==> config.mk <==
export PLATFORM = ihp-sg13g2
export DESIGN_NAME = uart_cmd_engine
export DESIGN_NICKNAME = d
export VERILOG_FILES = /design/src/rtl/uart_cmd_pkg.sv /design/src/rtl/uart_resp_ser.sv /design/src/rtl/uart_cmd_engine.sv
export SDC_FILE = /design/constraint.sdc
export NUM_CORES = 1
export LEC_CHECK = 0
export BUFFER_PORTS_ARGS = -buffer_cell sg13g2_buf_2
export CELL_PAD_IN_SITES_DETAIL_PLACEMENT = 0
export CELL_PAD_IN_SITES_GLOBAL_PLACEMENT = 1
export CORE_UTILIZATION = 32
export DETAILED_ROUTE_END_ITERATION = 10
export GPL_TIMING_DRIVEN = 0
export PLACE_DENSITY_LB_ADDON = 0.1
export SETUP_SLACK_MARGIN = 0.4
export SLEW_MARGIN = 10
export SYNTH_ARGS = -nofsm -noshare
export SYNTH_HDL_FRONTEND = slang
export SYNTH_HIERARCHICAL = 1
export SYNTH_SLANG_ARGS = --single-unit
==> constraint.sdc <==
create_clock -name iClk -period 9.5 [get_ports iClk]
set_clock_uncertainty 0.1 [all_clocks]
set_input_delay 0.95 -clock iClk [delete_from_list [all_inputs] [get_ports iClk]]
set_output_delay 0.95 -clock iClk [all_outputs]
set_load 0.005 [all_outputs]
==> src/rtl/uart_cmd_pkg.sv <==
// uart_cmd_pkg: opcodes, FSM encodings and default widths for the UART command engine
package uart_cmd_pkg;
  localparam int OPW_DEF  = 16;
  localparam int RESW_DEF = 40;
  localparam logic [1:0] OP_ADD = 2'd0;
  localparam logic [1:0] OP_SUB = 2'd1;
  localparam logic [1:0] OP_MAC = 2'd2;
  localparam logic [1:0] OP_RET = 2'd3;
  localparam logic [2:0] ST_IDLE = 3'd0;
  localparam logic [2:0] ST_OPA  = 3'd1;
  localparam logic [2:0] ST_OPB  = 3'd2;
  localparam logic [2:0] ST_EXEC = 3'd3;
  localparam logic [2:0] ST_SEND = 3'd4;
  localparam logic [1:0] SER_IDLE = 2'd0;
  localparam logic [1:0] SER_SEND = 2'd1;
  localparam logic [1:0] SER_WAIT = 2'd2;
endpackage

==> src/rtl/uart_resp_ser.sv <==
// uart_resp_ser: serialises a latched result word to uart_tx MSB byte first, pulses oDone after the last byte
module uart_resp_ser
  import uart_cmd_pkg::*;
#(
  parameter int RESW = RESW_DEF
) (
  input  logic            iClk,
  input  logic            iRst,
  input  logic            iGo,
  input  logic [RESW-1:0] iWord,
  input  logic            iTxBusy,
  input  logic            iTxDone,
  output logic [7:0]      oTxByte,
  output logic            oTxStart,
  output logic            oDone
);
  localparam int NR = RESW / 8;
  localparam int IW = $clog2(NR + 1);
  logic [1:0]      r_state;
  logic [IW-1:0]   r_idx;
  logic [RESW-1:0] r_word;
  logic [7:0]      r_tx_byte;
  logic            r_tx_start;
  logic [7:0]      w_byte;
  assign w_byte   = 8'(r_word >> {r_idx, 3'b000});
  assign oTxByte  = r_tx_byte;
  assign oTxStart = r_tx_start;
  assign oDone    = r_state == SER_WAIT && iTxDone && r_idx == '0;
  // One start pulse per byte; the next byte is only offered after uart_tx reports done and is idle
  always_ff @(posedge iClk) begin
    if (iRst) begin
      r_state    <= SER_IDLE;
      r_idx      <= '0;
      r_word     <= '0;
      r_tx_byte  <= '0;
      r_tx_start <= 1'b0;
    end else begin
      r_tx_start <= 1'b0;
      case (r_state)
        SER_IDLE: if (iGo) begin
          r_word  <= iWord;
          r_idx   <= IW'(NR - 1);
          r_state <= SER_SEND;
        end
        SER_SEND: if (!iTxBusy) begin
          r_tx_byte  <= w_byte;
          r_tx_start <= 1'b1;
          r_state    <= SER_WAIT;
        end
        SER_WAIT: if (iTxDone) begin
          r_state <= r_idx == '0 ? SER_IDLE : SER_SEND;
          r_idx   <= r_idx == '0 ? r_idx : r_idx - 1'b1;
        end
        default: r_state <= SER_IDLE;
      endcase
    end
  end
endmodule

==> src/rtl/uart_cmd_engine.sv <==
// uart_cmd_engine: parses UART opcode/operand frames, runs ADD/SUB/MAC into an accumulator, returns it on RET
// Optional inter-byte timeout while collecting operands is enabled by defining CMD_TIMEOUT_EN.
module uart_cmd_engine
  import uart_cmd_pkg::*;
#(
  parameter int OPW     = OPW_DEF,
  parameter int RESW    = RESW_DEF,
  parameter int TIMEOUT = 1000
) (
  input  logic            iClk,
  input  logic            iRst,
  input  logic [7:0]      iRxByte,
  input  logic            iRxDone,
  input  logic            iTxBusy,
  input  logic            iTxDone,
  output logic [7:0]      oTxByte,
  output logic            oTxStart,
  output logic            oBusy,
  output logic            oErr,
  output logic [RESW-1:0] oAcc
);
  localparam int NB = OPW / 8;
  localparam int CW = $clog2(NB + 1);
  logic [2:0]       r_state;
  logic [1:0]       r_op;
  logic [OPW-1:0]   r_a, r_b;
  logic [CW-1:0]    r_cnt;
  logic [RESW-1:0]  r_acc;
  logic             r_err;
  logic             w_last, w_op_ok, w_go, w_done, w_tmo, w_frame;
  logic [OPW-1:0]   w_shift_a, w_shift_b;
  logic [2*OPW-1:0] w_prod;
  logic [RESW-1:0]  w_res;
  assign w_last    = r_cnt == CW'(NB - 1);
  assign w_op_ok   = iRxByte[7:2] == 6'd0;
  assign w_go      = r_state == ST_IDLE && iRxDone && w_op_ok && iRxByte[1:0] == OP_RET;
  assign w_frame   = r_state == ST_OPA || r_state == ST_OPB;
  assign w_shift_a = (r_a << 8) | OPW'(iRxByte);
  assign w_shift_b = (r_b << 8) | OPW'(iRxByte);
  assign w_prod    = r_a * r_b;
  assign oBusy     = r_state != ST_IDLE;
  assign oErr      = r_err;
  assign oAcc      = r_acc;
`ifdef CMD_TIMEOUT_EN
  localparam int TW = $clog2(TIMEOUT + 1);
  logic [TW-1:0] r_tmo;
  assign w_tmo = w_frame && !iRxDone && r_tmo == TW'(TIMEOUT - 1);
  // Inter-byte timer: restarts on every received byte and only runs while an operand frame is open
  always_ff @(posedge iClk) begin
    r_tmo <= (iRst || iRxDone || !w_frame) ? '0 : r_tmo + 1'b1;
  end
`else
  assign w_tmo = 1'b0;
`endif
  // EXEC result; operands are zero-extended to the accumulator width and wrap modulo 2^RESW
  always_comb begin
    w_res = r_op == OP_ADD ? RESW'(r_a) + RESW'(r_b) :
            r_op == OP_SUB ? RESW'(r_a) - RESW'(r_b) : r_acc + RESW'(w_prod);
  end
  // Frame parser and accumulator; errors flag bad opcodes, bytes arriving mid-send and timeouts
  always_ff @(posedge iClk) begin
    if (iRst) begin
      r_state <= ST_IDLE;
      r_op    <= OP_ADD;
      r_a     <= '0;
      r_b     <= '0;
      r_cnt   <= '0;
      r_acc   <= '0;
      r_err   <= 1'b0;
    end else begin
      r_err <= (iRxDone && ((r_state == ST_IDLE && !w_op_ok) || r_state == ST_SEND)) || w_tmo;
      case (r_state)
        ST_IDLE: if (iRxDone && w_op_ok) begin
          r_op    <= iRxByte[1:0];
          r_cnt   <= '0;
          r_state <= iRxByte[1:0] == OP_RET ? ST_SEND : ST_OPA;
        end
        ST_OPA: if (w_tmo) r_state <= ST_IDLE;
        else if (iRxDone) begin
          r_a     <= w_shift_a;
          r_cnt   <= w_last ? '0 : r_cnt + 1'b1;
          r_state <= w_last ? ST_OPB : ST_OPA;
        end
        ST_OPB: if (w_tmo) r_state <= ST_IDLE;
        else if (iRxDone) begin
          r_b     <= w_shift_b;
          r_cnt   <= w_last ? '0 : r_cnt + 1'b1;
          r_state <= w_last ? ST_EXEC : ST_OPB;
        end
        ST_EXEC: begin
          r_acc   <= w_res;
          r_state <= ST_IDLE;
        end
        ST_SEND: if (w_done) begin
          r_acc   <= '0;
          r_state <= ST_IDLE;
        end
        default: r_state <= ST_IDLE;
      endcase
    end
  end
  uart_resp_ser #(.RESW(RESW)) u_ser (
    .iClk    (iClk),
    .iRst    (iRst),
    .iGo     (w_go),
    .iWord   (r_acc),
    .iTxBusy (iTxBusy),
    .iTxDone (iTxDone),
    .oTxByte (oTxByte),
    .oTxStart(oTxStart),
    .oDone   (w_done)
  );
endmodule
==> results of run 1 <==
-- cells in the mapped netlist, drive strengths merged --
cell type	n
nor3	54
tiehi	2
and3	21
or2	85
dfrbpq	134
and4	8
a22oi	92
o21ai	295
inv	110
mux4	8
nand3	83
a21o	71
nand3b	16
nor2	238
nand4	59
and2	77
or3	11
xor2	153
xnor2	373
nand2	590
a21oi	278
mux2	17
nand2b	68
or4	4
a221oi	46
nor2b	42
nor4	19
buf	329
-- layout by cell type (no fill, tap or decap), types with 17 or more instances in the layout --
master    instances
a21o_1           70
a21oi_1         274
a221oi_1         46
a22oi_1          92
and2_1           76
and3_1           20
buf_1           350
buf_16           52
buf_2           129
buf_4            36
buf_8            35
dfrbpq_1        134
inv_1           115
mux2_1           17
nand2_1         584
nand2b_1         68
nand3_1          83
nand4_1          59
nor2_1          237
nor2b_1          42
nor3_1           53
o21ai_1         295
or2_1            85
tiehi           134
xnor2_1         373
xor2_1          153
-- registers in the layout, indices dropped and copies added (netlist names), 3 cells and up --
register       count
r_a               16
oAcc              40
u_ser/oTxByte      8
r_b               16
u_ser/r_word      40
u_ser/r_idx        3
r_state            3
-- routing by layer --
metal | GRT usage (%) | share of wire [%] | vias to the layer above
Metal1 | - | - | 11700
Metal4 | 0.539 | 4.1 | 20
Metal3 | 18.9 | 49 | 603
Metal2 | 23.1 | 47 | 10600
Metal5 | 0 | 0.19 | -
-- layout make-up --
class | count | share of cell area [%]
clock inverter | 6 | 0.0759
inverter | 110 | 1.40
multi-input combinational | 2708 | 63.8
tie | 134 | 2.26
buffer | 329 | 8.03
sequential | 134 | 15.2
clock buffer | 49 | 5.16
timing repair buffer | 224 | 4.04
-- per-stage QoR --
step           instance area, µm²  utilization (%)  hold WS, ps  power, mW
6_report                    43100             36.7          184       1.82
5_1_grt                     43100             36.7          206       1.85
4_1_cts                     43100             36.7          184       1.82
3_5_place_dp                40800             34.8          177      0.797
2_1_floorplan               39100                -          152      0.785
3_3_place_gp                39600             33.8          168      0.795
-- cell families (layout without fill, tap and decap cells) --
kind of cell           count (synthesis)  in the layout
AND/OR/NAND/NOR                     1375           1375
other                                  2            134
XOR/XNOR                             526            526
multiplexers                          25             25
flip-flops                           134            134
buffers and inverters                439            718
AO/OA/AOI/OAI                        782            782
-- critical path: cells and delay by family, from the launching register on --
kind	cells	cell delay, ps
flops	1	170
mux	1	230
compound gates	9	1890
xor+xnor	4	600
simple gates	6	880
buf+inv	15	2400
-- worst paths after layout --
path,start,end,slack (ps),depth (start not counted)
max,r_b[8]$_SDFFE_PP0P_,oAcc[37]$_SDFFE_PP0P_,3080,35
min,r_cnt[1]$_SDFFE_PP0P_,r_cnt[1]$_SDFFE_PP0P_,180,2
max reg2reg,r_b[8]$_SDFFE_PP0P_,oAcc[37]$_SDFFE_PP0P_,3080,35
min reg2reg,r_cnt[1]$_SDFFE_PP0P_,r_cnt[1]$_SDFFE_PP0P_,180,2
-- power by group --
| part | switching, mW | internal, mW |
|---|---|---|
| sequential | 0.000111 | 0.766 |
| combinational | 0.0201 | 0.00545 |
| clock | 0.271 | 0.748 |
==> run metrics, run 1 <==
fin. max-slew vios=0; Cells after DPL=roughly 3600; hold crit path type=reg -> reg; dpl ws=2930 ps; aggregate global routing overflow=0; Peak VDD IR=around 0.0029 V; core area=about 120000 µm²; PD cells=about 42 nW/µm²; period utilisation layout=67.5%; n_diodes=0; Synth top area share=17.2%; TNS Setup=0 ps; Sink Count=roughly 130; Non-Filler Instances=about 3700; Area Growth Syn to Fin=13.0%; share of layout cells above drive strength 1=7.34%; clock latency on the worst-skew pair=310 ps; post-synthesis simple-gate area fraction=30.0%; CTS Buffer Depth=3; leakage=around 4800 nW; Final HPWL DP=101 mm; failing checks=max-fanout violations; largest net degree at the start of global routing=17; Worst Path Max Fanout=8; area taken by multi-input logic gates=around 27000 µm²; cts hold-fix bufs=0; post-synthesis sequential area ratio=between 15 and 20%; mux cell area share after synthesis=1.61%; Post-CTS Resized=0; XOR/XNOR Fraction of Synth Area=between 20% and 30%; CTS tree=built; H-Tree Level Count=5; RSZ-0062 raised after global routing=false; Starting Density=between 30% and 40%; Netlist Area Pre-Place=about 38000 µm²; crit-path max cell delay=650 ps; root buf cell=buf_16; first-pass GRT wire length=about 170 mm; vias in the first global route=22500; Synth area leader=dfrbpq_1; Syn Area/Cell=~12 µm²; Detailed Route Iter0 Violations=around 1400; CP required=9580 ps; Syn Inst Count=about 3300; GRT Util Overall=between 10% and 20%; DRT Pass-1 Iters=7; clock slew at reported path FFs=approximately 20 ps; Core Rows=90; CP Class=reg -> reg; Die X=380 µm; most used cell, CP=buf_1; DRC=0; WL Metal4=approximately 4.8 mm; Top Ports=64; Crit. End Element=flop; CP max-delay cell=a221oi_1; I/O Buffers=62; CTS buffer count=49; # fillers=7969; Nets=about 3700; f_max=156 MHz; vias per cell=between 6 and 7; Routed Metal2 length=approximately 56 mm; Setup-failing EPs final=0; Tmin final=6420 ps; setup slack after layout=roughly 3100 ps; global placement routability congestion=approximately 0.48; die area=144000 µm²; Netlist cell types=41; wire length per cell=approximately 32 µm; Fin. Hold Viols=0; warnings from Yosys=4; max-cap viol count=0; Slew @ Worst Pin=around 810 ps; status=complete, but fails checks; ANT nets after route=0; ranking of synthesized cells by area=dfrbpq_1 (17%), xnor2_1 (14%), nand2_1 (11%); Metal3 Wirelength=58.1 mm; initial antenna violation count=1; via count=22900; Routed Wire Length=119 mm; max-fanout violation count=1; Die H=roughly 380 µm; Post-CTS Setup Bufs=0; FF/Latch Area=6560 µm²; slew margin rel.=~68%; critical path arrival=6500 ps; Compound-Gate Fraction of Synth Area=roughly 20%; main combinational cell family by area after synthesis=simple AND/OR/NAND/NOR gates; #FFs+latches synth=134; # Taps=0; critical path startpoint category=flop
(Power assumes the default switching activity.)
==> run 2: changes to the inputs <==
clock period = 6.25 ns   (was 9.5 ns; I/O delays follow)
==> run metrics, run 2 (same netlist as run 1, synthesis figures left out) <==
status=complete, but fails checks; failing checks=max-fanout violations; Core Rows=90 (unchanged); placed inst area=40800 µm² (unchanged); CP required=6330 ps (-3250 ps); CP max-delay cell=buf_1; Nets=3723 (+0.54%); share of power burned in registers=42.2% (about the same); leakage=4780 nW (-0.25%); via count=23100 (+0.54%); slew margin rel.=82.0% (+14 points); ANT nets after route=0 (unchanged); period utilisation layout=88.0% (+20 points); Power, Total=2.76 mW (+52%); DRT Pass-1 Iters=7 (unchanged); hold crit path type=reg -> reg; # Taps=0 (unchanged); Top Ports=64 (unchanged); Combinational Power Share=1.4% (about the same); DRC=0 (unchanged); vias in the first global route=22600 (+0.027%); Worst Path Max Fanout=8 (unchanged); critical path startpoint category=flop; Slew @ Worst Pin=451 ps (-362 ps); root buf cell=buf_16; most frequent cells in the layout=nand2_1 (584), xnor2_1 (373), buf_1 (335); Sink Count=134 (unchanged); design area=43300 µm² (+0.64%); Die H=380 µm (unchanged); fin util=37.0% (+0.23 points); cts hold-fix bufs=0 (unchanged); first-pass GRT wire length=172 mm (about the same); n_diodes=0 (unchanged); setup slack after layout=750 ps (-2330 ps); Detailed Route Iter0 Violations=1308 (-4.2%); Fin. Hold Viols=0 (unchanged); I/O Buffers=62 (unchanged); GRT Util Overall=10.6% (about the same); clock share of power=56.4% (about the same); core area=117000 µm² (unchanged); vias per cell=6.21 (about the same); Area Growth Syn to Fin=13.7%; critical path arrival=5580 ps (-920 ps); clock latency on the worst-skew pair=310 ps (about the same); most common cell after layout, fill and taps aside=nand2_1; f_max=182 MHz (+17%); sw power=0.444 mW (+52%); crit-path max cell delay=210 ps (-440 ps); H-Tree Level Count=5 (unchanged); share of layout cells above drive strength 1=8.37% (+1.0 points); CTS buffer count=49 (unchanged); initial antenna violation count=1 (unchanged); PD cells=63.6 nW/µm² (+51%); CTS Buffer Depth=3 (unchanged); Crit. End Element=flop; CTS tree=built; Tmin final=5500 ps (-916 ps); max-cap viol count=0 (unchanged); Int Pwr=2.31 mW (+52%); Peak VDD IR=0.00436 V (+52%); Setup-failing EPs final=0 (unchanged); fin. max-slew vios=0 (unchanged); max-fanout violation count=1 (unchanged); most used cell, CP=buf_1; Starting Density=32.5% (unchanged); global placement routability congestion=0.478 (unchanged); aggregate global routing overflow=0 (unchanged); Die X=380 µm (unchanged); sw frac=16.1% (+0.046 points); Cells after DPL=3639 (unchanged); CP Class=reg -> reg; Final HPWL DP=101 mm (unchanged); Non-Filler Instances=3714 (+0.54%); die area=144000 µm² (unchanged); RSZ-0062 raised after global routing=false; wire length per cell=32.1 µm (-0.25%); clock slew at reported path FFs=20 ps (about the same); dpl ws=-318 ps (-3250 ps); largest net degree at the start of global routing=17 (unchanged); Routed Wire Length=119 mm (+0.29%)
run 2: cell type report:
class                      count  area (µm²)
buffer                       329        3460
clock buffer                  49        2220
clock inverter                 6        32.7
fill                        7963       73900
inverter                     110         604
multi-input combinational   2708       27500
sequential                   134        6560
tie                          134         973
timing repair buffer         244        1980
run 2: power by group through the flow:
stage / Combinational (mW) / Clock, mW / Sequential, mW
after floorplan: 0.0211 / 0 / 1.17
after global placement: 0.0358 / 0 / 1.17
after detailed placement: 0.0383 / 0 / 1.17
after CTS: 0.0384 / 1.56 / 1.16
after global routing: 0.0446 / 1.60 / 1.16
final: 0.0394 / 1.55 / 1.16
run 2: metal layers:
metal	GRT usage (%)	routed length (µm)	up-vias	share of wire, %
Metal4	0.542	4910	19	4.1
Metal3	18.9	58100	626	49
Metal1	-	-	11700	-
Metal2	23.1	56100	10700	47
Metal5	0	184	-	0.15
run 2: worst max-delay path: cells and delay by family, from the launching register on:
family                    cells  cell delay (ps)
xor gates and xnor gates      5              740
DFF                           1              170
AOI/OAI and AO/OA             6              930
buffers and inverters        16             2150
and+or+nand+nor              10             1290
run 2: through the flow:
step                hold WS [ps]  TNS [ps]
floorplan                    152         0
global placement             168         0
detailed placement           177     -1700
CTS                          184         0
global route                 206         0
finish                       184         0
run 2: what timing repair did:
| item | in CTS | in global routing |
|---|---|---|
| setup endpoints to repair | 14 | 14 |
| gates resized for setup | 6 | 31 |
| pin swaps | 1 | 16 |
| setup buffers | 1 | 19 |
run 2: worst paths after layout:
path	slack [ps]	endpoint	depth (start not counted)	startpoint
hold / removal	180	r_cnt[1]$_SDFFE_PP0P_	2	r_cnt[1]$_SDFFE_PP0P_
setup reg to reg	750	oAcc[37]$_SDFFE_PP0P_	37	r_b[9]$_SDFFE_PP0P_
setup / recovery	750	oAcc[37]$_SDFFE_PP0P_	37	r_b[9]$_SDFFE_PP0P_
hold reg to reg	180	r_cnt[1]$_SDFFE_PP0P_	2	r_cnt[1]$_SDFFE_PP0P_
